This run uses the IHP SG13G2 PDK with a modified .lib file. The gates' delay, capacitance and power values were changed, so the results differ from those of the original IHP SG13G2. The other PDK files (.lef, .gds, wire RC) are unchanged.

==> src/rtl/nes_pad_reader.sv <==
// nes_pad_reader: polls an NES-style 4021 gamepad once per frame and presents filtered button levels.
// Ports:
//   clk, rst_n      system clock, synchronous active-low reset
//   i_pad_data      serial pad data, active-low, asynchronous to clk
//   o_pad_latch     parallel-load strobe to the pad
//   o_pad_clk       shift clock to the pad (pad shifts on its rising edge)
//   o_buttons       filtered buttons, active-high: A,B,Sel,Start,Up,Down,Left,Right (bit 0..7)
//   o_pressed       rising-edge flags of o_buttons, nonzero only while o_valid is high
//   o_valid         one-cycle pulse at the end of every poll
//   o_present       pad detected on the last poll
//   o_up/o_down/o_left/o_right/o_pause/o_restart  single-button views of o_buttons
module nes_pad_reader #(
    parameter int HALF_PERIOD = 150,
    parameter int POLL_PERIOD = 420000
) (
    input  logic       clk,
    input  logic       rst_n,
    input  logic       i_pad_data,
    output logic       o_pad_latch,
    output logic       o_pad_clk,
    output logic [7:0] o_buttons,
    output logic [7:0] o_pressed,
    output logic       o_valid,
    output logic       o_present,
    output logic       o_up,
    output logic       o_down,
    output logic       o_left,
    output logic       o_right,
    output logic       o_pause,
    output logic       o_restart
);
    localparam int CW = $clog2(POLL_PERIOD);
    localparam int PW = $clog2(2 * HALF_PERIOD);

    typedef enum logic [2:0] {IDLE, LATCH, SHIFT_LO, SHIFT_HI, DONE} state_t;

    state_t          state, state_nx;
    logic [1:0]      sync;
    logic [CW-1:0]   cnt;
    logic [PW-1:0]   ph;
    logic [2:0]      idx;
    logic [7:0]      raw, hist;
    logic            poll_wrap, ph_last, stuck, agree;

    assign poll_wrap = cnt == CW'(POLL_PERIOD - 1);
    assign ph_last   = ph == (state == LATCH ? PW'(2 * HALF_PERIOD - 1) : PW'(HALF_PERIOD - 1));
    // All eight bits reading as pressed means the data line is held low: no pad plugged in.
    assign stuck     = raw == 8'hFF;
    assign agree     = raw == hist;

    always_ff @(posedge clk) begin
        if (!rst_n)
            state <= IDLE;
        else
            state <= state_nx;
    end

    always_comb begin
        state_nx = state;
        case (state)
            IDLE:     state_nx = poll_wrap ? LATCH : IDLE;
            LATCH:    state_nx = ph_last ? SHIFT_LO : LATCH;
            SHIFT_LO: state_nx = ph_last ? (idx == 3'd7 ? DONE : SHIFT_HI) : SHIFT_LO;
            SHIFT_HI: state_nx = ph_last ? SHIFT_LO : SHIFT_HI;
            DONE:     state_nx = IDLE;
            default:  state_nx = IDLE;
        endcase
    end

    always_ff @(posedge clk) begin
        if (!rst_n) begin
            sync        <= 2'b11;
            cnt         <= '0;
            ph          <= '0;
            idx         <= '0;
            raw         <= '0;
            hist        <= '0;
            o_pad_latch <= 1'b0;
            o_pad_clk   <= 1'b0;
            o_buttons   <= '0;
            o_pressed   <= '0;
            o_valid     <= 1'b0;
            o_present   <= 1'b0;
        end else begin
            sync        <= {sync[0], i_pad_data};
            cnt         <= poll_wrap ? '0 : cnt + 1'b1;
            ph          <= (state_nx != state || state == IDLE) ? '0 : ph + 1'b1;
            idx         <= state == LATCH ? '0 : (state == SHIFT_HI && ph_last) ? idx + 1'b1 : idx;
            // Pad lines are registered from the next state so they stay glitch-free and track the FSM.
            o_pad_latch <= state_nx == LATCH;
            o_pad_clk   <= state_nx == SHIFT_HI;
            o_valid     <= state == DONE;
            o_pressed   <= '0;
            if (state == SHIFT_LO && ph_last)
                raw[idx] <= ~sync[1];
            if (state == DONE) begin
                hist      <= stuck ? '0 : raw;
                o_present <= !stuck;
                if (stuck)
                    o_buttons <= '0;
                else if (agree) begin
                    o_buttons <= raw;
                    o_pressed <= raw & ~o_buttons;
                end
            end
        end
    end

    assign o_up      = o_buttons[4];
    assign o_down    = o_buttons[5];
    assign o_left    = o_buttons[6];
    assign o_right   = o_buttons[7];
    assign o_pause   = o_buttons[3];
    assign o_restart = o_buttons[2];
endmodule

==> config.mk <==
export PLATFORM = ihp-sg13g2
export DESIGN_NAME = nes_pad_reader
export DESIGN_NICKNAME = d
export VERILOG_FILES = /design/src/rtl/nes_pad_reader.sv
export SDC_FILE = /design/constraint.sdc
export NUM_CORES = 1
export LEC_CHECK = 0
export BUFFER_PORTS_ARGS = -buffer_cell sg13g2_buf_2
export CAP_MARGIN = 0
export CORE_MARGIN = 24
export CORE_UTILIZATION = 35
export DETAILED_ROUTE_END_ITERATION = 7
export LIB_FILES = /design/modified/sg13g2_stdcell_typ_1p20V_25C.lib
export MAX_ROUTING_LAYER = Metal4
export PLACE_DENSITY = 0.53
export SLEW_MARGIN = 0
export SYNTH_ARGS = -nofsm -noshare
export SYNTH_HDL_FRONTEND = slang
export SYNTH_SLANG_ARGS = --single-unit
==> constraint.sdc <==
create_clock -name clk -period 1.2 [get_ports clk]
set_input_delay 0 -clock clk [delete_from_list [all_inputs] [get_ports clk]]
set_output_delay 0 -clock clk [all_outputs]
set_load 0.01 [all_outputs]
==> ihp-sg13g2_excerpts/config.mk <==
# From ihp-sg13g2/config.mk (excerpt)
# A value set with ?= is a default, which the design's own settings replace.
export DONT_USE_CELLS += \
sg13g2_lgcp_1 \
sg13g2_sighold \
sg13g2_slgcp_1 \
sg13g2_dfrbp_2
export CORE_MARGIN ?= 17.5
export PLACE_DENSITY ?= 0.65
export MIN_ROUTING_LAYER    ?= Metal2
export MAX_ROUTING_LAYER    ?= Metal5
==> ihp-sg13g2_excerpts/tech.lef <==
# From ihp-sg13g2/lef/sg13g2_tech.lef (excerpt)
LAYER Metal1
  TYPE ROUTING ;
  DIRECTION HORIZONTAL ;
  PITCH 0.42 ;
  WIDTH 0.16 ;
END Metal1
LAYER Metal2
  TYPE ROUTING ;
  DIRECTION VERTICAL ;
  PITCH 0.48 ;
  WIDTH 0.20 ;
END Metal2
LAYER Metal3
  TYPE ROUTING ;
  DIRECTION HORIZONTAL ;
  PITCH 0.42 ;
  WIDTH 0.20 ;
END Metal3
LAYER Metal4
  TYPE ROUTING ;
  DIRECTION VERTICAL ;
  PITCH 0.48 ;
  WIDTH 0.20 ;
END Metal4
LAYER Metal5
  TYPE ROUTING ;
  DIRECTION HORIZONTAL ;
  PITCH 0.42 ;
  WIDTH 0.20 ;
END Metal5
# From ihp-sg13g2/lef/sg13g2_stdcell.lef (excerpt)
SITE CoreSite
  CLASS CORE ;
  SIZE 0.48 BY 3.78 ;
END CoreSite
==> ihp-sg13g2_excerpts/setRC.tcl <==
# From ihp-sg13g2/setRC.tcl (excerpt)
# kohm/um and pF/um, for estimates until the routed wires are extracted.
set_layer_rc -layer Metal2 -resistance 2.53519E-03 -capacitance 1.69121E-04
set_layer_rc -layer Metal3 -resistance 1.54329E-03 -capacitance 1.82832E-04
set_layer_rc -layer Metal4 -resistance 6.31424E-04 -capacitance 1.66454E-04
set_layer_rc -layer Metal5 -resistance 6.84051E-04 -capacitance 8.57431E-05
set_wire_rc -signal -resistance 2.07259E-03 -capacitance 1.73072E-04
set_wire_rc -clock -resistance 2.48603E-03 -capacitance 1.44812E-04
==> ihp-sg13g2_excerpts/modified/cells.lib <==
/* modified .lib (not the original values) */
/* An excerpt, not the whole library; the values are the modified ones that the flow read. It holds,
   for a selection of cell families, the type with the most total area after synthesis (run 1). Some
   cells of the worst setup path after layout (run 1) are included. Delay tables are given for some
   arcs of that path, cut to the rows and columns near its slews and loads. Further tables are
   examples, with their first few index points only. Other cells, attributes and tables are omitted.
   */
/* /design/modified/sg13g2_stdcell_typ_1p20V_25C.lib (modified) */
library (sg13g2_stdcell_typ_1p20V_25C) {
  delay_model : table_lookup;
  capacitive_load_unit (1,pf);
  leakage_power_unit : "1pW";
  time_unit : "1ns";
  voltage_unit : "1V";
  nom_voltage : 1.2;
  power_lut_template (POWER_7x7ds1) {
    variable_1 : input_transition_time;
    variable_2 : total_output_net_capacitance;
  }
  lu_table_template (TIMING_DELAY_7x7ds1) {
    variable_1 : input_net_transition;
    variable_2 : total_output_net_capacitance;
  }
  power_lut_template (passive_POWER_7x1ds1) {
    variable_1 : input_transition_time;
  }
  cell (sg13g2_a22oi_1) {
    area : 10.8486;
    cell_leakage_power : 84.7077;
    pin (Y) {
      direction : "output";
      function : "!((A1*A2)+(B1*B2))";
      timing () {
        related_pin : "A1";
        timing_sense : negative_unate;
        timing_type : combinational;
        cell_rise (TIMING_DELAY_7x7ds1) {
          index_1 ("0.0186, 0.0966");
          index_2 ("0.001, 0.0234, 0.039");
          values ( \
            "0.0383935, 0.13174, 0.195776", \
            "0.0582399, 0.155388, 0.219688" \
          );
        }
      }
    }
    pin (A1) {
      direction : "input";
      capacitance : 0.00372433;
      rise_capacitance : 0.00369668;
      fall_capacitance : 0.00375198;
    }
    pin (A2) {
      direction : "input";
      capacitance : 0.00371483;
      rise_capacitance : 0.00377647;
      fall_capacitance : 0.0036532;
    }
    pin (B1) {
      direction : "input";
      capacitance : 0.00364544;
      rise_capacitance : 0.00381006;
      fall_capacitance : 0.00348084;
    }
    pin (B2) {
      direction : "input";
      capacitance : 0.00361847;
      rise_capacitance : 0.00369455;
      fall_capacitance : 0.0035424;
    }
  }
  cell (sg13g2_and3_1) {
    area : 12.7008;
    cell_leakage_power : 77.7309;
    pin (X) {
      direction : "output";
      function : "(A*B*C)";
    }
    pin (A) {
      direction : "input";
      capacitance : 0.00266251;
      rise_capacitance : 0.00265503;
      fall_capacitance : 0.00266997;
    }
    pin (B) {
      direction : "input";
      capacitance : 0.00264013;
      rise_capacitance : 0.00268436;
      fall_capacitance : 0.0025959;
    }
    pin (C) {
      direction : "input";
      capacitance : 0.0026486;
      rise_capacitance : 0.00270544;
      fall_capacitance : 0.00259177;
    }
  }
  cell (sg13g2_and4_1) {
    area : 14.5152;
    pin (X) {
      direction : "output";
      function : "(A*B*C*D)";
      timing () {
        related_pin : "B";
        timing_sense : positive_unate;
        timing_type : combinational;
        cell_rise (TIMING_DELAY_7x7ds1) {
          index_1 ("0.0186, 0.0966, 0.174");
          index_2 ("0.001, 0.0234");
          values ( \
            "0.114825, 0.189717", \
            "0.141341, 0.216491", \
            "0.162504, 0.238968" \
          );
        }
      }
    }
    pin (A) {
      direction : "input";
      capacitance : 0.00248826;
      rise_capacitance : 0.00247422;
      fall_capacitance : 0.0025023;
    }
    pin (B) {
      direction : "input";
      capacitance : 0.00262058;
      rise_capacitance : 0.00265677;
      fall_capacitance : 0.00258438;
    }
    pin (C) {
      direction : "input";
      capacitance : 0.00261575;
      rise_capacitance : 0.00266172;
      fall_capacitance : 0.00256978;
    }
    pin (D) {
      direction : "input";
      capacitance : 0.00262411;
      rise_capacitance : 0.00267999;
      fall_capacitance : 0.00256822;
    }
  }
  cell (sg13g2_buf_1) {
    area : 7.2576;
    pin (X) {
      direction : "output";
      function : "A";
      timing () {
        related_pin : "A";
        timing_sense : positive_unate;
        timing_type : combinational;
        cell_rise (TIMING_DELAY_7x7ds1) {
          index_1 ("0.0186, 0.0966");
          index_2 ("0.0234, 0.039");
          values ( \
            "0.123387, 0.170013", \
            "0.159674, 0.206376" \
          );
        }
      }
    }
    pin (A) {
      direction : "input";
      capacitance : 0.00178808;
      rise_capacitance : 0.00181126;
      fall_capacitance : 0.0017649;
    }
  }
  cell (sg13g2_buf_8) {
    area : 23.5872;
    cell_leakage_power : 540.298;
    pin (X) {
      direction : "output";
      function : "A";
    }
    pin (A) {
      direction : "input";
      capacitance : 0.00676697;
      rise_capacitance : 0.00687999;
      fall_capacitance : 0.00665395;
    }
  }
  cell (sg13g2_dfrbpq_1) {
    area : 48.9888;
    cell_leakage_power : 372.677;
    pin (Q) {
      direction : "output";
      function : "IQ";
      timing () {
        related_pin : "CLK";
        timing_sense : non_unate;
        timing_type : rising_edge;
        cell_rise (TIMING_DELAY_7x7ds1) {
          index_1 ("0.0186, 0.0966");
          index_2 ("0.0234, 0.039, 0.0648");
          values ( \
            "0.228203, 0.272818, 0.346844", \
            "0.267493, 0.312228, 0.385885" \
          );
        }
      }
    }
    pin (CLK) {
      direction : "input";
      capacitance : 0.00232653;
      rise_capacitance : 0.00249425;
      fall_capacitance : 0.00213085;
      internal_power () {
        rise_power (passive_POWER_7x1ds1) {
          index_1 ("0.0186, 0.0966");
          values ( \
            "0.0106049, 0.0102341" \
          );
        }
      }
    }
    pin (D) {
      direction : "input";
      capacitance : 0.00119248;
      rise_capacitance : 0.00118401;
      fall_capacitance : 0.00120096;
    }
    pin (RESET_B) {
      direction : "input";
      capacitance : 0.00427279;
      rise_capacitance : 0.00428114;
      fall_capacitance : 0.00426584;
    }
    ff (IQ,IQN) {
      clear : "RESET_B'";
      clocked_on : "CLK";
      next_state : "D";
    }
  }
  cell (sg13g2_inv_1) {
    area : 5.4432;
    cell_leakage_power : 34.0217;
    pin (Y) {
      direction : "output";
      function : "!(A)";
      timing () {
        related_pin : "A";
        timing_sense : negative_unate;
        timing_type : combinational;
        cell_rise (TIMING_DELAY_7x7ds1) {
          index_1 ("0.0186, 0.0966");
          index_2 ("0.001, 0.0234");
          values ( \
            "0.0129558, 0.053485", \
            "0.025095, 0.0802488" \
          );
        }
      }
    }
    pin (A) {
      direction : "input";
      capacitance : 0.00278143;
      rise_capacitance : 0.00283162;
      fall_capacitance : 0.00273124;
    }
  }
  cell (sg13g2_mux2_1) {
    area : 18.144;
    cell_leakage_power : 133.023;
    pin (X) {
      direction : "output";
      function : "(!S*A0)+(S*A1)";
      timing () {
        related_pin : "A0";
        timing_sense : positive_unate;
        timing_type : combinational;
        cell_rise (TIMING_DELAY_7x7ds1) {
          index_1 ("0.0186, 0.0966");
          index_2 ("0.001, 0.0234, 0.039");
          values ( \
            "0.0451022, 0.0854183, 0.11076", \
            "0.0653764, 0.105882, 0.131279" \
          );
        }
      }
    }
    pin (A0) {
      direction : "input";
      capacitance : 0.00258591;
      rise_capacitance : 0.0026254;
      fall_capacitance : 0.00254641;
    }
    pin (A1) {
      direction : "input";
      capacitance : 0.00268269;
      rise_capacitance : 0.00272202;
      fall_capacitance : 0.00264336;
    }
    pin (S) {
      direction : "input";
      capacitance : 0.00469679;
      rise_capacitance : 0.00473983;
      fall_capacitance : 0.00465375;
    }
  }
  cell (sg13g2_nand2_1) {
    area : 7.2576;
    pin (Y) {
      direction : "output";
      function : "!(A*B)";
      timing () {
        related_pin : "B";
        timing_sense : negative_unate;
        timing_type : combinational;
        cell_fall (TIMING_DELAY_7x7ds1) {
          index_1 ("0.0186, 0.0966");
          index_2 ("0.001, 0.0234");
          values ( \
            "0.0227896, 0.0833138", \
            "0.0388014, 0.107289" \
          );
        }
      }
    }
    pin (A) {
      direction : "input";
      capacitance : 0.00320338;
      rise_capacitance : 0.00324968;
      fall_capacitance : 0.00315708;
    }
    pin (B) {
      direction : "input";
      capacitance : 0.00330571;
      rise_capacitance : 0.00343659;
      fall_capacitance : 0.00317482;
    }
  }
  cell (sg13g2_nand2b_2) {
    area : 14.5152;
    pin (Y) {
      direction : "output";
      function : "!(!A_N*B)";
      timing () {
        related_pin : "A_N";
        timing_sense : positive_unate;
        timing_type : combinational;
        cell_rise (TIMING_DELAY_7x7ds1) {
          index_1 ("0.0186, 0.0966, 0.174");
          index_2 ("0.001, 0.0468");
          values ( \
            "0.0441353, 0.0885495", \
            "0.0697541, 0.114577", \
            "0.0870623, 0.132621" \
          );
        }
      }
    }
    pin (A_N) {
      direction : "input";
      capacitance : 0.00244164;
      rise_capacitance : 0.00247762;
      fall_capacitance : 0.00240568;
    }
    pin (B) {
      direction : "input";
      capacitance : 0.00623338;
      rise_capacitance : 0.0063363;
      fall_capacitance : 0.00613046;
    }
  }
  cell (sg13g2_nand3_1) {
    area : 9.072;
    cell_leakage_power : 77.5945;
    pin (Y) {
      direction : "output";
      function : "!(A*B*C)";
      internal_power () {
        related_pin : "C";
        rise_power (POWER_7x7ds1) {
          index_1 ("0.0186, 0.0966");
          index_2 ("0.001, 0.0234");
          values ( \
            "0.0024215, 0.00243378", \
            "0.00220291, 0.00232392" \
          );
        }
      }
    }
    pin (A) {
      direction : "input";
      capacitance : 0.00319654;
      rise_capacitance : 0.00323647;
      fall_capacitance : 0.00315662;
    }
    pin (B) {
      direction : "input";
      capacitance : 0.00334053;
      rise_capacitance : 0.00345755;
      fall_capacitance : 0.00322352;
    }
    pin (C) {
      direction : "input";
      capacitance : 0.00330688;
      rise_capacitance : 0.00344128;
      fall_capacitance : 0.00317248;
    }
  }
  cell (sg13g2_nor2_1) {
    area : 7.2576;
    cell_leakage_power : 72.9727;
    pin (Y) {
      direction : "output";
      function : "!(A+B)";
      timing () {
        related_pin : "A";
        timing_sense : negative_unate;
        timing_type : combinational;
        cell_fall (TIMING_DELAY_7x7ds1) {
          index_1 ("0.0186, 0.0966, 0.174");
          index_2 ("0.001, 0.0234, 0.039");
          values ( \
            "0.0171, 0.0521285, 0.0756548", \
            "0.034977, 0.083808, 0.109088", \
            "0.0452288, 0.107879, 0.137395" \
          );
        }
      }
      internal_power () {
        related_pin : "B";
        rise_power (POWER_7x7ds1) {
          index_1 ("0.0186, 0.0966");
          index_2 ("0.001, 0.0234, 0.039");
          values ( \
            "0.00161027, 0.00191146, 0.00191327", \
            "0.00155014, 0.00172886, 0.00175447" \
          );
        }
      }
    }
    pin (A) {
      direction : "input";
      capacitance : 0.00246295;
      rise_capacitance : 0.00243987;
      fall_capacitance : 0.00248604;
    }
    pin (B) {
      direction : "input";
      capacitance : 0.00236444;
      rise_capacitance : 0.00242414;
      fall_capacitance : 0.00230473;
    }
  }
  cell (sg13g2_nor4_1) {
    area : 10.8864;
    pin (Y) {
      direction : "output";
      function : "!(A+B+C+D)";
      timing () {
        related_pin : "A";
        timing_sense : negative_unate;
        timing_type : combinational;
        cell_rise (TIMING_DELAY_7x7ds1) {
          index_1 ("0.0186, 0.0966");
          index_2 ("0.001, 0.0234");
          values ( \
            "0.0787916, 0.260169", \
            "0.0959895, 0.277898" \
          );
        }
      }
    }
    pin (A) {
      direction : "input";
      capacitance : 0.00241927;
      rise_capacitance : 0.00239144;
      fall_capacitance : 0.00244708;
    }
    pin (B) {
      direction : "input";
      capacitance : 0.00243243;
      rise_capacitance : 0.00242503;
      fall_capacitance : 0.00243982;
    }
    pin (C) {
      direction : "input";
      capacitance : 0.00240759;
      rise_capacitance : 0.0024188;
      fall_capacitance : 0.00239637;
    }
    pin (D) {
      direction : "input";
      capacitance : 0.0022944;
      rise_capacitance : 0.00236881;
      fall_capacitance : 0.00221999;
    }
  }
  cell (sg13g2_o21ai_1) {
    area : 9.072;
    cell_leakage_power : 108.91;
    pin (Y) {
      direction : "output";
      function : "!((A1+A2)*B1)";
      timing () {
        related_pin : "A1";
        timing_sense : negative_unate;
        timing_type : combinational;
        cell_rise (TIMING_DELAY_7x7ds1) {
          index_1 ("0.0186, 0.0966");
          index_2 ("0.001, 0.0234");
          values ( \
            "0.0614942, 0.205737", \
            "0.0877204, 0.235549" \
          );
        }
      }
    }
    pin (A1) {
      direction : "input";
      capacitance : 0.00387728;
      rise_capacitance : 0.00398381;
      fall_capacitance : 0.00377076;
    }
    pin (A2) {
      direction : "input";
      capacitance : 0.00384169;
      rise_capacitance : 0.00405667;
      fall_capacitance : 0.00362671;
    }
    pin (B1) {
      direction : "input";
      capacitance : 0.00369107;
      rise_capacitance : 0.00379456;
      fall_capacitance : 0.00358759;
    }
  }
  cell (sg13g2_or4_1) {
    area : 14.5152;
    cell_leakage_power : 84.3941;
    pin (X) {
      direction : "output";
      function : "(A+B+C+D)";
      timing () {
        related_pin : "A";
        timing_sense : positive_unate;
        timing_type : combinational;
        cell_rise (TIMING_DELAY_7x7ds1) {
          index_1 ("0.0186, 0.0966, 0.174");
          index_2 ("0.001, 0.0234, 0.039");
          values ( \
            "0.039179, 0.0795708, 0.105198", \
            "0.0641654, 0.104468, 0.130104", \
            "0.0814314, 0.122451, 0.147993" \
          );
        }
      }
    }
    pin (A) {
      direction : "input";
      capacitance : 0.00256197;
      rise_capacitance : 0.00257501;
      fall_capacitance : 0.00254893;
    }
    pin (B) {
      direction : "input";
      capacitance : 0.00247218;
      rise_capacitance : 0.00250693;
      fall_capacitance : 0.00243744;
    }
    pin (C) {
      direction : "input";
      capacitance : 0.00243975;
      rise_capacitance : 0.00249022;
      fall_capacitance : 0.00238929;
    }
    pin (D) {
      direction : "input";
      capacitance : 0.00235847;
      rise_capacitance : 0.0024617;
      fall_capacitance : 0.00225523;
    }
  }
  cell (sg13g2_tiehi) {
    area : 7.2576;
    cell_leakage_power : 39.4849;
    pin (L_HI) {
      direction : "output";
      function : "1";
    }
  }
  cell (sg13g2_xnor2_1) {
    area : 14.5152;
    cell_leakage_power : 194.767;
    pin (Y) {
      direction : "output";
      function : "!(A^B)";
      timing () {
        related_pin : "A";
        timing_sense : non_unate;
        timing_type : combinational;
        cell_rise (TIMING_DELAY_7x7ds1) {
          index_1 ("0.0186, 0.0966");
          index_2 ("0.001, 0.0234, 0.039");
          values ( \
            "0.0516763, 0.177094, 0.26253", \
            "0.0778409, 0.207654, 0.293435" \
          );
        }
      }
    }
    pin (A) {
      direction : "input";
      capacitance : 0.00674615;
      rise_capacitance : 0.00678598;
      fall_capacitance : 0.00670632;
    }
    pin (B) {
      direction : "input";
      capacitance : 0.00610597;
      rise_capacitance : 0.00613153;
      fall_capacitance : 0.00608041;
    }
  }
}
Results with the modified .lib:
### Yosys cells after proc, flatten, opt, wreduce, memory -nomap -nowiden

Index checks and enable logic that the tools add are counted.

* register bits: 72
* input bits: 3
* word-level logic and storage cells: 61

* $add $sub $neg: 3
* magnitude comparators: 2
* equality and inequality tests: 12
* muxes and demuxes: 13
* bitwise operators: 6
* reductions and logical operators: 12

Operators with widths (count)
* $mux 8: 3
* $add 19x1->19 const B: 1
* $eq 19x19->1 const B: 1
* $pmux 3 s4: 1
* $add 9x1->9 const B: 1
* $eq 3x2->1 const B: 3
* $eq 9x9->1: 1
* $mux 9: 1
* $and 8x8->8: 1
* $bwmux 8: 1
* $eq 8x8->1: 1
* $eq 8x8->1 const B: 1
* $not 8->8: 1
* $eq 3x1->1 const B: 2
* $eq 3x3->1 const B: 2
* $mux 3: 2
* $reduce_or 2->1: 3
* $lt 3x4->1 const B: 1
* $not 1->1: 4
* $reduce_or 4->1: 1
* $add 3x1->3 const B: 1
* $demux 1 s3: 1
* $ge 3x1->1 const B: 1
* $logic_and 1x1->1: 3
* 8 further kinds: 10

### Longest topological paths before layout

Gate-level depths: netlist (run 1).

* depth in word-level cells: 8
* depth in mapped cells: 7
* depth with buffers taken out: 5

### Worst setup path after synthesis (run 1)

Ideal clock, no wire load.

* path kind: reg2reg
* start: reg cnt[0]
* end: reg cnt[9]
* setup time: 0.120 ns
* data arrival time: 0.792 ns
* required time: 1.080 ns
* setup slack: 0.288 ns
* stages on the path, launching flop included: 7
* path buffers: 1
* cell sequence: dfrbpq_1 > buf_8 > and4_1 > and4_1 > nand3_1 > xor2_1 > nor2_1

* word-level cells in the longest chain between the ends: 2
* elaborated cells between the ends (all ways): 3
* those cells by class: 1 x add/sub; 1 x eq/ne; 1 x reduce/logical

Ends and longest elaborated chain
* start: declaration: line 39 `logic [CW-1:0] cnt;`
* start signal: assignment: line 86 `cnt <= poll_wrap ? '0 : cnt + 1'b1;`
* parallel branches: the longest is 2 deep, another holds $add 19x1->19

Parallel ways; which one is timed is not known.
A chain may end at the register's enable or synchronous reset.

### Worst setup path in the final report (run 1)

* start: reg cnt[0]
* end: reg cnt[6]

The elaborated chain is that of the path after synthesis.

### The excerpt's cells in the synthesized netlist (run 1)

Instances and area
* dfrbpq_1: count 72, area of all instances 3527.2 sq um
* nor2_1: count 58, area of all instances 420.9 sq um
* nand3_1: count 31, area of all instances 281.2 sq um
* xnor2_1: count 17, area of all instances 246.8 sq um
* nand2_1: count 26, area of all instances 188.7 sq um
* buf_8: count 6, area of all instances 141.5 sq um
* a22oi_1: count 11, area of all instances 119.3 sq um
* and3_1: count 8, area of all instances 101.6 sq um
* buf_1: count 13, area of all instances 94.3 sq um
* inv_1: count 16, area of all instances 87.1 sq um
* mux2_1: count 4, area of all instances 72.6 sq um
* or4_1: count 4, area of all instances 58.1 sq um
* nor4_1: count 5, area of all instances 54.4 sq um
* and4_1: count 3, area of all instances 43.5 sq um
* o21ai_1: count 3, area of all instances 27.2 sq um
* nand2b_2: count 1, area of all instances 14.5 sq um
* tiehi: count 1, area of all instances 7.3 sq um
* other types (16): count 85, area of all instances 939.9 sq um
* total: count 364, area of all instances 6426.2 sq um

### Worst setup path after layout (run 1), arc by arc

With extracted wires. A load is pins plus wire; the timer also models wire resistance, so a delay can differ from the table's value at that load.

* path kind: reg2reg
* launch clock arrival: 0.3233 ns

Arc by arc
* dfrbpq_1: arc CLK->Q, edge in and out rise->rise, wire delay to the input 0.0000 ns, slew at the input 0.0331 ns, output load 0.0279 pF, arc delay 0.2481 ns, arrival at the output 0.5715 ns
* and4_1: arc B->X, edge in and out rise->rise, wire delay to the input 0.0003 ns, slew at the input 0.1224 ns, output load 0.0147 pF, arc delay 0.1947 ns, arrival at the output 0.7664 ns
* nand2_1: arc B->Y, edge in and out rise->fall, wire delay to the input 0.0000 ns, slew at the input 0.0748 ns, output load 0.0162 pF, arc delay 0.0792 ns, arrival at the output 0.8457 ns
* nor4_1: arc A->Y, edge in and out fall->rise, wire delay to the input 0.0001 ns, slew at the input 0.0721 ns, output load 0.0102 pF, arc delay 0.1652 ns, arrival at the output 1.0110 ns
* nand2b_2: arc A_N->Y, edge in and out rise->rise, wire delay to the input 0.0001 ns, slew at the input 0.1518 ns, output load 0.0085 pF, arc delay 0.0896 ns, arrival at the output 1.1006 ns
* buf_1: arc A->X, edge in and out rise->rise, wire delay to the input 0.0000 ns, slew at the input 0.0256 ns, output load 0.0298 pF, arc delay 0.1454 ns, arrival at the output 1.2461 ns
* nor2_1: arc A->Y, edge in and out rise->fall, wire delay to the input 0.0004 ns, slew at the input 0.1360 ns, output load 0.0025 pF, arc delay 0.0439 ns, arrival at the output 1.2904 ns

* data arrival time: 1.2904 ns
* required time: 1.4072 ns
* setup slack: 0.1168 ns

Results with the modified .lib:
==> impl_metrics.tcl, run 1 <==
set metrics [dict create \
    final-setup-viol-count 0 \
    worst-path-buf-inv 1 \
    grt_pass1_vias 2746 \
    gp_congestion 0.620 \
    num_rows 35 \
    max_slew_margin_pct 89.1 \
    synth_seq_area_share_pct 54.9 \
    grt_overflow 0 \
    synth-warning-count 1 \
    cts.path.max_buffers 2 \
    cp-end-kind "flop" \
    dr_total_vias 2625 \
    diodes 0 \
    dp_hpwl_um 7670 \
    tightest_slew_ns 0.273 \
    synth_flop_cell "dfrbpq_1" \
    swShare_pct 13.7 \
    slew_violations 0 \
    violations "fanout limit" \
    ys_top_cells_by_count "72 x dfrbpq_1, 58 x nor2_1, 31 x nand3_1" \
    dr.pass1.iters 4 \
    area_growth_pct 17.5 \
    fin_crit_sh_pct 90.3 \
    path_class "reg2reg" \
    cts_setup_buffers 0 \
    holdWs_ns 0.246 \
    required_ns 1.41 \
    drc_errors 0 \
    fin_skew_ns 0.00490 \
    numPortBuffers 28 \
    pwr-share-comb_pct 1.4 \
    tap-cell-count 0 \
    rsz0062_at_grt "false" \
    core_region_area_mm2 0.0179 \
    finalHoldViolCount 0 \
    slowest_stage "dfrbpq_1" \
    route.detailed.wl_per_inst_um 20.7 \
    grt_max_degree 17 \
    timing.fmax_mhz 923 \
    p_leak_uw 0.464 \
    synth_most_common_cell "dfrbpq_1" \
    reg2regPathDepth 6 \
    nNetsFinal 484 \
    syn_inst 364 \
    crit_cells 6 \
    numClockSinks 72 \
    numCtsBuffers 17 \
    critPathArrivalTime_ns 1.29 \
    tns_ns 0 \
    synth_top_cell_by_area "dfrbpq_1" \
    die-height_um 184 \
    drv_fanout 1 \
    htree_levels 4 \
    status "finished with violations" \
    start_util_pct 35.9 \
    p_seq_share_pct 66.6 \
    p_sw_uw 642 \
    worstPathMaxFanout 7 \
    synth.avg_cell_area_um2 17.7 \
    drive_gt1_share_pct 10.9 \
    cts_tree "built" \
    powerDensity_mw_per_mm2 622 \
    final_antenna_net_count 0 \
    drv_cap 0 \
    path_clk_slew_ns 0.03 \
    cpLargestDelayFamily "simple AND/OR/NAND/NOR gates" \
    die_w_um 184 \
    grt.total_usage_pct 6.04 \
    yosysTopAreaCellShare_pct 54.9 \
    routed_via_density 5.39 \
    post-route-min-period_ns 1.08 \
    synth-seq-cells 72 \
    totalWireLength_um 10100 \
    io_pins 29 \
    intPower_uw 4050 \
    drt_iter0_markers 126 \
    worstPathCellList "and4_1, nand2_1, nor4_1, nand2b_2, buf_1, nor2_1" \
    dieArea_mm2 0.0337 \
    antenna_found_initial 0 \
    vdd_ir_drop_max_uv 4070 \
    clk_latency_ns 0.33 \
    clkPwrFrac_pct 32.0 \
    synth_area_mm2 0.00643 \
    crit_path_max_incr_delay_ns 0.25 \
    cts.root.buffer_cell "buf_4" \
    hold_depth 1 \
    cp-start-kind "flop" \
    yosysUniqueCellTypes 33 \
    synthTopCellsByArea "dfrbpq_1 55%, nor2_1 6.6%, nand3_1 4.4%" \
    grt_pass1_wl_um 16800 \
    hold_path.class "reg2reg" \
]
## power by group through the flow
stage | clock, µW | sequential (µW) | combinational (µW)
after global routing | 1670 | 3130 | 78.2
after floorplan | 0 | 3160 | 51.8
after global placement | 0 | 3160 | 58.9
after detailed placement | 0 | 3160 | 58.0
after CTS | 1560 | 3130 | 63.5
final | 1500 | 3130 | 65.8
## timing repair
item	CTS	global route
gates resized for setup	0	1
hold buffers	3	0
endpoints found under the hold margin	21	0
setup endpoints to repair	0	7
## layout make-up
type / instances / area (µm²)
tie cells: 72 / 523
repair buffers: 49 / 437
fillers: 1121 / 10400
multi-input cells: 253 / 2540
flip-flops and latches: 72 / 3530
clock buffers: 17 / 392
clock inverters: 8 / 43.5
inverters: 16 / 87.1
## path summary, 6_finish.rpt
| check | slack (ns) | from | to |
|---|---|---|---|
| max | 0.12 | cnt[0]$_SDFF_PP0_ | cnt[6]$_SDFF_PP0_ |
| min | 0.25 | sync[0]$_SDFF_PN1_ | sync[1]$_SDFF_PN1_ |
| max reg2reg | 0.12 | cnt[0]$_SDFF_PP0_ | cnt[6]$_SDFF_PP0_ |
| min reg2reg | 0.25 | sync[0]$_SDFF_PN1_ | sync[1]$_SDFF_PN1_ |
## sequential cells by signal (all words and copies together) (netlist names)
name	cells
o_valid	1
raw	8
o_pad_latch	1
ph	9
o_buttons	8
state	3
sync	2
hist	8
o_present	1
cnt	19
o_pressed	8
idx	3
o_pad_clk	1
## metrics by stage
| step | utilization, % | cell area, µm² | total power, µW | cells | setup WS [ns] |
|---|---|---|---|---|---|
| after floorplan | - | 6940 | 3210 | 435 | 0.288 |
| after global placement | 39.5 | 7070 | 3220 | 459 | 0.142 |
| after detailed placement | 39.5 | 7070 | 3220 | 459 | 0.111 |
| after CTS | 42.2 | 7550 | 4760 | 487 | 0.0942 |
| after global routing | 42.2 | 7550 | 4880 | 487 | 0.0111 |
| final | 42.2 | 7550 | 4700 | 487 | 0.117 |
## cell usage in the layout, fill, tap and decap left out, drive strengths merged
cell type	Yosys	final
dfrbpq	72	72
tiehi	1	72
buf	22	63
nor2	59	59
nand3	31	31
nand2	27	27
inv	16	24
xnor2	17	17
xor2	17	17
nor3	15	15
nand4	11	11
a22oi	11	11
nor2b	9	9
and3	8	8
a21oi	7	7
nor4	7	7
nand2b	6	6
and2	5	5
or2	4	4
mux2	4	4
or4	4	4
and4	3	3
o21ai	3	3
dlygate4sd3	0	3
nand3b	2	2
or3	2	2
a221oi	1	1
## worst register-to-register path: stages (launching register included)
cell and delay (ns):
dfrbpq_1 0.25, and4_1 0.19, nand2_1 0.08, nor4_1 0.17, nand2b_2 0.09, buf_1 0.15
nor2_1 0.04
## layer usage
layer   track usage, %  vias to the layer above  wire, µm
Metal2            10.4                     1148      5250
Metal1               -                     1452         -
Metal4               0                        0        82
Metal3            7.35                       25      4740
Metal5               -                        -         0
## cell families after synthesis
group | after synthesis | synth area share, %
AND/OR/NAND/NOR | 193 | 27.2
buffers and inverters | 38 | 5.45
multiplexers | 4 | 1.13
flip-flops | 72 | 54.9
AO/OA/AOI/OAI | 22 | 3.49
other | 1 | 0.113
XOR/XNOR | 34 | 7.68
No activity file was read; power rests on OpenSTA's default activity.
==> inputs of run 2 (changes only) <==
- SETUP_SLACK_MARGIN: unset -> 0.3
Results with the modified .lib:
==> run 2 against run 1 <==
Effect of this change:
- the flow still finishes with violations (fanout limit)
- sequential share of layout area decreased by 3.1 points
- core utilization increased by 3.7 points
- flip-flop and latch count unchanged
- largest cell class unchanged
==> impl_metrics.tcl, run 2 (synthesis gave the netlist of run 1 again) <==
set metrics [dict create \
    slew_violations 0 \
    p_seq_share_pct 66.2 \
    numClockSinks 72 \
    dp_hpwl_um 7770 \
    drv_cap 0 \
    vdd_ir_drop_max_uv 7160 \
    cts_tree "built" \
    reg2reg_slack_ns 0.31 \
    tap-cell-count 0 \
    reg2regPathDepth 6 \
    drv_fanout 1 \
    min_to "sync[1]$_SDFF_PN1_" \
    rsz0062_at_grt "true" \
    routed_via_density 5.28 \
    diodes 0 \
    nNetsFinal 532 \
    violations "fanout limit" \
    fill_cells 1082 \
    cts.root.buffer_cell "buf_4" \
    dieArea_mm2 0.0337 \
    multiInputGateArea_mm2 0.00269 \
    start_util_pct 35.9 \
    finalHoldViolCount 0 \
    grt.total_usage_pct 6.33 \
    dr_total_vias 2824 \
    path_clk_slew_ns 0.03 \
    totalWireLength_um 11000 \
    area_growth_pct 27.8 \
    grt_pass1_wl_um 17600 \
    p_sw_uw 654 \
    powerDensity_mw_per_mm2 576 \
    cp-end-kind "flop" \
    fin_crit_sh_pct 74.2 \
    grt_use_metal2_pct 11.5 \
    cp-start-kind "flop" \
    numCtsBuffers 17 \
    swShare_pct 13.8 \
    core_region_area_mm2 0.0179 \
    top_register "cnt" \
    final_cell_mix "72 x tiehi, 55 x buf_1, 49 x nor2_1, 43 x dfrbpq_1, 32 x buf_2" \
    worstHoldStart "sync[0]$_SDFF_PN1_" \
    timing.rr.start "cnt[3]$_SDFF_PP0_" \
    final_antenna_net_count 0 \
    seq_area_mm2 0.00358 \
    tns_ns 0 \
    required_ns 1.40 \
    mostFrequentLayoutCell "tiehi" \
    numPortBuffers 28 \
    io_pins 29 \
    fin_skew_ns 0.00470 \
    intPower_uw 4070 \
    gr-usage-metal3_pct 7.22 \
    antenna_found_initial 0 \
    drive_gt1_share_pct 21.9 \
    r2r_end "state[0]$_SDFF_PN0_" \
    route.detailed.wl_per_inst_um 20.6 \
    timing.fmax_mhz 1120 \
    tightest_slew_ns 0.171 \
    grt_overflow 0 \
    worstPathMaxFanout 3 \
    max_slew_margin_pct 93.2 \
    top_usage_layer "Metal2" \
    path_class "reg2reg" \
    largest_reg_flops 19 \
    grt.metal4_usage_pct 0 \
    dr.pass1.iters 6 \
    gp_congestion 0.628 \
    pwr-share-comb_pct 1.9 \
    final-setup-viol-count 0 \
    grt_max_degree 17 \
    post-route-min-period_ns 0.890 \
    drc_errors 0 \
    clkPwrFrac_pct 31.9 \
    cp-startpoint "cnt[3]$_SDFF_PP0_" \
    design_area_mm2 0.00821 \
    status "finished with violations" \
    die_w_um 184 \
    worstPathCellList "and4_1, nand2_2, nor4_2, buf_2, a21oi_2, o21ai_1" \
    clk_latency_ns 0.33 \
    die-height_um 184 \
    num_rows 35 \
    hold_path.class "reg2reg" \
    hold_depth 1 \
    grt_pass1_vias 2879 \
    critPathArrivalTime_ns 1.09 \
    slowest_stage "dfrbpq_2" \
    p_leak_uw 0.447 \
    dpl_cell_area_mm2 0.00707 \
    top_regs "cnt: 19 flops, ph: 9 flops" \
    drt_iter0_markers 113 \
    cts.path.max_buffers 2 \
    crit_path_max_incr_delay_ns 0.20 \
    htree_levels 4 \
]
==> run 2: worst max-delay path by stage <==
stage / cells after the start / to / slack (ns)
finish: 6 / state[0]$_SDFF_PN0_ / 0.31
global route: 6 / cnt[17]$_SDFF_PP0_ / 0.25
CTS: 6 / cnt[17]$_SDFF_PP0_ / 0.29
detailed placement: 6 / cnt[17]$_SDFF_PP0_ / 0.17
global placement: 6 / cnt[17]$_SDFF_PP0_ / 0.21
floorplan: 6 / cnt[9]$_SDFF_PP0_ / 0.31
==> run 2: power by group through the flow <==
stage	registers (µW)	logic, µW	clock network, µW
after CTS	3130	68.4	1560
after global placement	3160	57.8	0
final	3130	88.8	1510
after global routing	3130	101	1670
after floorplan	3160	51.8	0
after detailed placement	3160	57.6	0
==> run 2: layer usage <==
| metal | routed length (µm) | share of wire, % | vias to the layer above |
|---|---|---|---|
| Metal4 | 171 | 1.6 | 0 |
| Metal1 | - | - | 1546 |
| Metal5 | 0 | 0 | - |
| Metal2 | 6080 | 55 | 1249 |
| Metal3 | 4740 | 43 | 29 |
==> run 2: area by class of cell <==
type,instances,share of cell area [%]
clock buffer,17,4.77
clock inverter,8,0.530
inverter,16,1.06
multi-input combinational,253,32.7
sequential,72,43.6
tie,72,6.36
timing repair buffer,97,11.0
==> run 2: critical path, delay by kind of cell, from the launching register on <==
kind / cells / cell delay [ns]
simple gates: 3 / 0.33
buf+inv: 1 / 0.11
flops: 1 / 0.20
compound gates: 2 / 0.12
==> run 2: timing repair <==
item                                    CTS  global route
setup buffers                            22            27
endpoints found under the setup margin   57            57
hold endpoints to repair                 33             0
resized for setup                        33            37
pin swaps                                15            28
hold buffers                              3             0
==> run 2: per-stage QoR <==
stage	power [µW]	utilization, %	cells	worst slack, ns	hold WS, ns
6_report	4730	45.9	535	0.310	0.245
5_1_grt	4900	45.9	535	0.248	0.251
4_1_cts	4760	43.5	508	0.292	0.238
3_5_place_dp	3220	39.5	458	0.174	0.143
3_3_place_gp	3220	39.5	458	0.206	0.146
2_1_floorplan	3210	-	435	0.311	0.0744
==> inputs of run 3 (changes only) <==
- ABC_AREA: unset -> 1
- PLACE_DENSITY: 0.53 -> 0.56
- clock period: 1.2 -> 0.8 ns (I/O delays scaled with it)
Results with the modified .lib:
==> run 3 against run 2 <==
Effect of this change:
- the run ends with hold timing, fanout limit, setup timing unresolved
- cell count is 28% higher
- clock power is 50% higher
- non-clock buffer count is 109 higher
- first-iteration DRC count is 8.0% higher
- highest routed layer unchanged
==> impl_metrics.tcl, run 3 <==
set metrics [dict create \
    status "finished with violations" \
    violations "hold timing, fanout limit, setup timing" \
    fin_crit_sh_pct 123 \
    synth_flop_cell "dfrbpq_1" \
    yosysUniqueCellTypes 25 \
    hold_path.class "in2reg" \
    die_w_um 181 \
    cts_tree "built" \
    drv_cap 0 \
    tap-cell-count 0 \
    routed_via_density 4.67 \
    cts.root.buffer_cell "buf_4" \
    pre_cts_ws_ns -0.203 \
    wl_metal4_um 278 \
    cp-start-kind "flop" \
    worst-path-buf-inv 5 \
    diodes 0 \
    drt_iter0_markers 122 \
    synth_seq_area_share_pct 56.6 \
    worstPathCellList "inv_2, buf_1, buf_1, nand2_1, nor2_1, inv_1, nor2_2, a21o_1, nor2_2, nand2_1, nand3_1, buf_8, nor2_1" \
    worstPathMaxFanout 8 \
    synth-seq-cells 72 \
    metal2_length_um 6390 \
    cp-end-kind "flop" \
    ys_top_cells_by_count "72 x dfrbpq_1, 66 x nor2_1, 50 x inv_1" \
    num_rows 34 \
    grt_overflow 0 \
    slew_violations 0 \
    dr_wl_metal3_um 4780 \
    drive_gt1_share_pct 28.4 \
    clk_latency_ns 0.33 \
    numCtsBuffers 17 \
    area_growth_pct 54.8 \
    synth-warning-count 1 \
    syn_inst 401 \
    final_cell_mix "148 x buf_1, 72 x tiehi, 50 x inv_1, 49 x nor2_1, 48 x buf_8" \
    yosysTopAreaCellShare_pct 56.6 \
    io_pins 29 \
    dieArea_mm2 0.0329 \
    antenna_found_initial 0 \
    drv_fanout 1 \
    nNetsFinal 683 \
    die-height_um 181 \
    grt.total_usage_pct 6.82 \
    synth.avg_cell_area_um2 15.6 \
    dp_hpwl_um 8110 \
    mostFrequentLayoutCell "buf_1" \
    gp_congestion 0.622 \
    final_util_pct 56.3 \
    grt_pass1_wl_um 19200 \
    reg2reg_slack_ns -0.19 \
    p_leak_uw 0.372 \
    totalWireLength_um 11400 \
    fin_skew_ns 0.00568 \
    tns_ns -7.92 \
    holdWs_ns -0.114 \
    post-route-min-period_ns 0.988 \
    cts.path.max_buffers 2 \
    cpLargestDelayFamily "buffers and inverters" \
    largest_reg_flops 19 \
    powerDensity_mw_per_mm2 734 \
    required_ns 1.01 \
    top_usage_layer "Metal2" \
    route.detailed.wl_per_inst_um 16.7 \
    drc_errors 0 \
    top_regs "cnt: 19 flops, ph: 9 flops" \
    timing.final.ws_setup_ns -0.188 \
    core_region_area_mm2 0.0171 \
    dr.pass1.iters 4 \
    cts_hold_repair.buffers 2 \
    crit_path_max_incr_delay_ns 0.20 \
    rsz0062_at_grt "true" \
    start_util_pct 36.4 \
    final-setup-viol-count 67 \
    critPathArrivalTime_ns 1.19 \
    numPortBuffers 28 \
    gr-usage-metal3_pct 7.71 \
    numClockSinks 72 \
    slowest_stage "dfrbpq_2" \
    max_slew_margin_pct 91.3 \
    timing.fmax_mhz 1010 \
    synthTopCellsByArea "dfrbpq_1 57%, nor2_1 7.7%, nor3_1 6.8%" \
    synth_most_common_cell "dfrbpq_1" \
    grt_pass1_vias 3351 \
    htree_levels 4 \
    synth_top_cell_by_area "dfrbpq_1" \
    final_antenna_net_count 0 \
    path_class "reg2reg" \
    vdd_ir_drop_max_uv 9880 \
    synth_area_mm2 0.00624 \
    path_clk_slew_ns 0.03 \
    tightest_slew_ns 0.219 \
    dr_total_vias 3205 \
    top_register "cnt" \
    finalHoldViolCount 3 \
    grt.metal4_usage_pct 0 \
    grt_max_degree 17 \
    grt_use_metal2_pct 12.5 \
]
## run 3: cell types whose count changed after synthesis, sizes merged, moves of 10 or more
cell	change
a21oi	+10
xor2	-11
inv	+34
nor3	+37
nand2	+21
o21ai	+15
xnor2	-12
nand3	-14
## run 3: metal layers
layer / up-vias / part of all wire (%)
Metal3: 44 / 42
Metal4: 0 / 2.4
Metal5: - / 0
Metal1: 1843 / -
Metal2: 1318 / 56
## run 3: cells by family after synthesis
group | Yosys count | synth area share, %
AND/OR/NAND/NOR | 211 | 28.6
flip-flops | 72 | 56.6
buffers and inverters | 67 | 6.37
AO/OA/AOI/OAI | 39 | 5.82
XOR/XNOR | 11 | 2.56
other | 1 | 0.116
## run 3: what timing repair did
| action | in CTS | in global routing |
|---|---|---|
| endpoints found under the setup margin | 96 | 96 |
| resized for setup | 78 | 35 |
| hold endpoints to repair | 10 | 6 |
| pin swaps | 19 | 22 |
| setup buffers | 28 | 20 |
## run 3: worst reg2reg max path, delay by kind of cell, from the launching register on
kind / cells / stage delay [ns]
compound gates: 1 / 0.08
simple gates: 7 / 0.28
flops: 1 / 0.20
buf+inv: 5 / 0.30
## run 3: final cells by class
cell class	instances	area, µm²
Clock buffer	17	392
Clock inverter	8	43.5
Fill cell	949	7500
Inverter	50	294
Multi-Input combinational cell	261	2740
Sequential cell	72	3580
Tie cell	72	523
Timing Repair Buffer	206	2080
## run 3: power breakdown
group	switching (µW)	total (µW)	internal (µW)
Combinational	87.1	128	41.2
Sequential	4.07	4690	4680
Clock	891	2260	1370
Total	982	7080	6100
## run 3: stage by stage
step	power, µW	instance area [µm²]	instances
final	7080	9650	686
after global routing	7340	9650	686
after CTS	7150	9320	666
after detailed placement	4830	8070	611
after global placement	4830	8070	611
after floorplan	4800	7090	472
## run 3: path summary, 6_finish.rpt
check,to,startpoint,depth (start not counted)
min,hist[7]$_SDFFE_PN0P_,rst_n,3
min reg2reg,sync[1]$_SDFF_PN1_,sync[0]$_SDFF_PN1_,1
max reg2reg,ph[0]$_SDFF_PP0_,state[0]$_SDFF_PN0_,13
max,ph[0]$_SDFF_PP0_,state[0]$_SDFF_PN0_,13
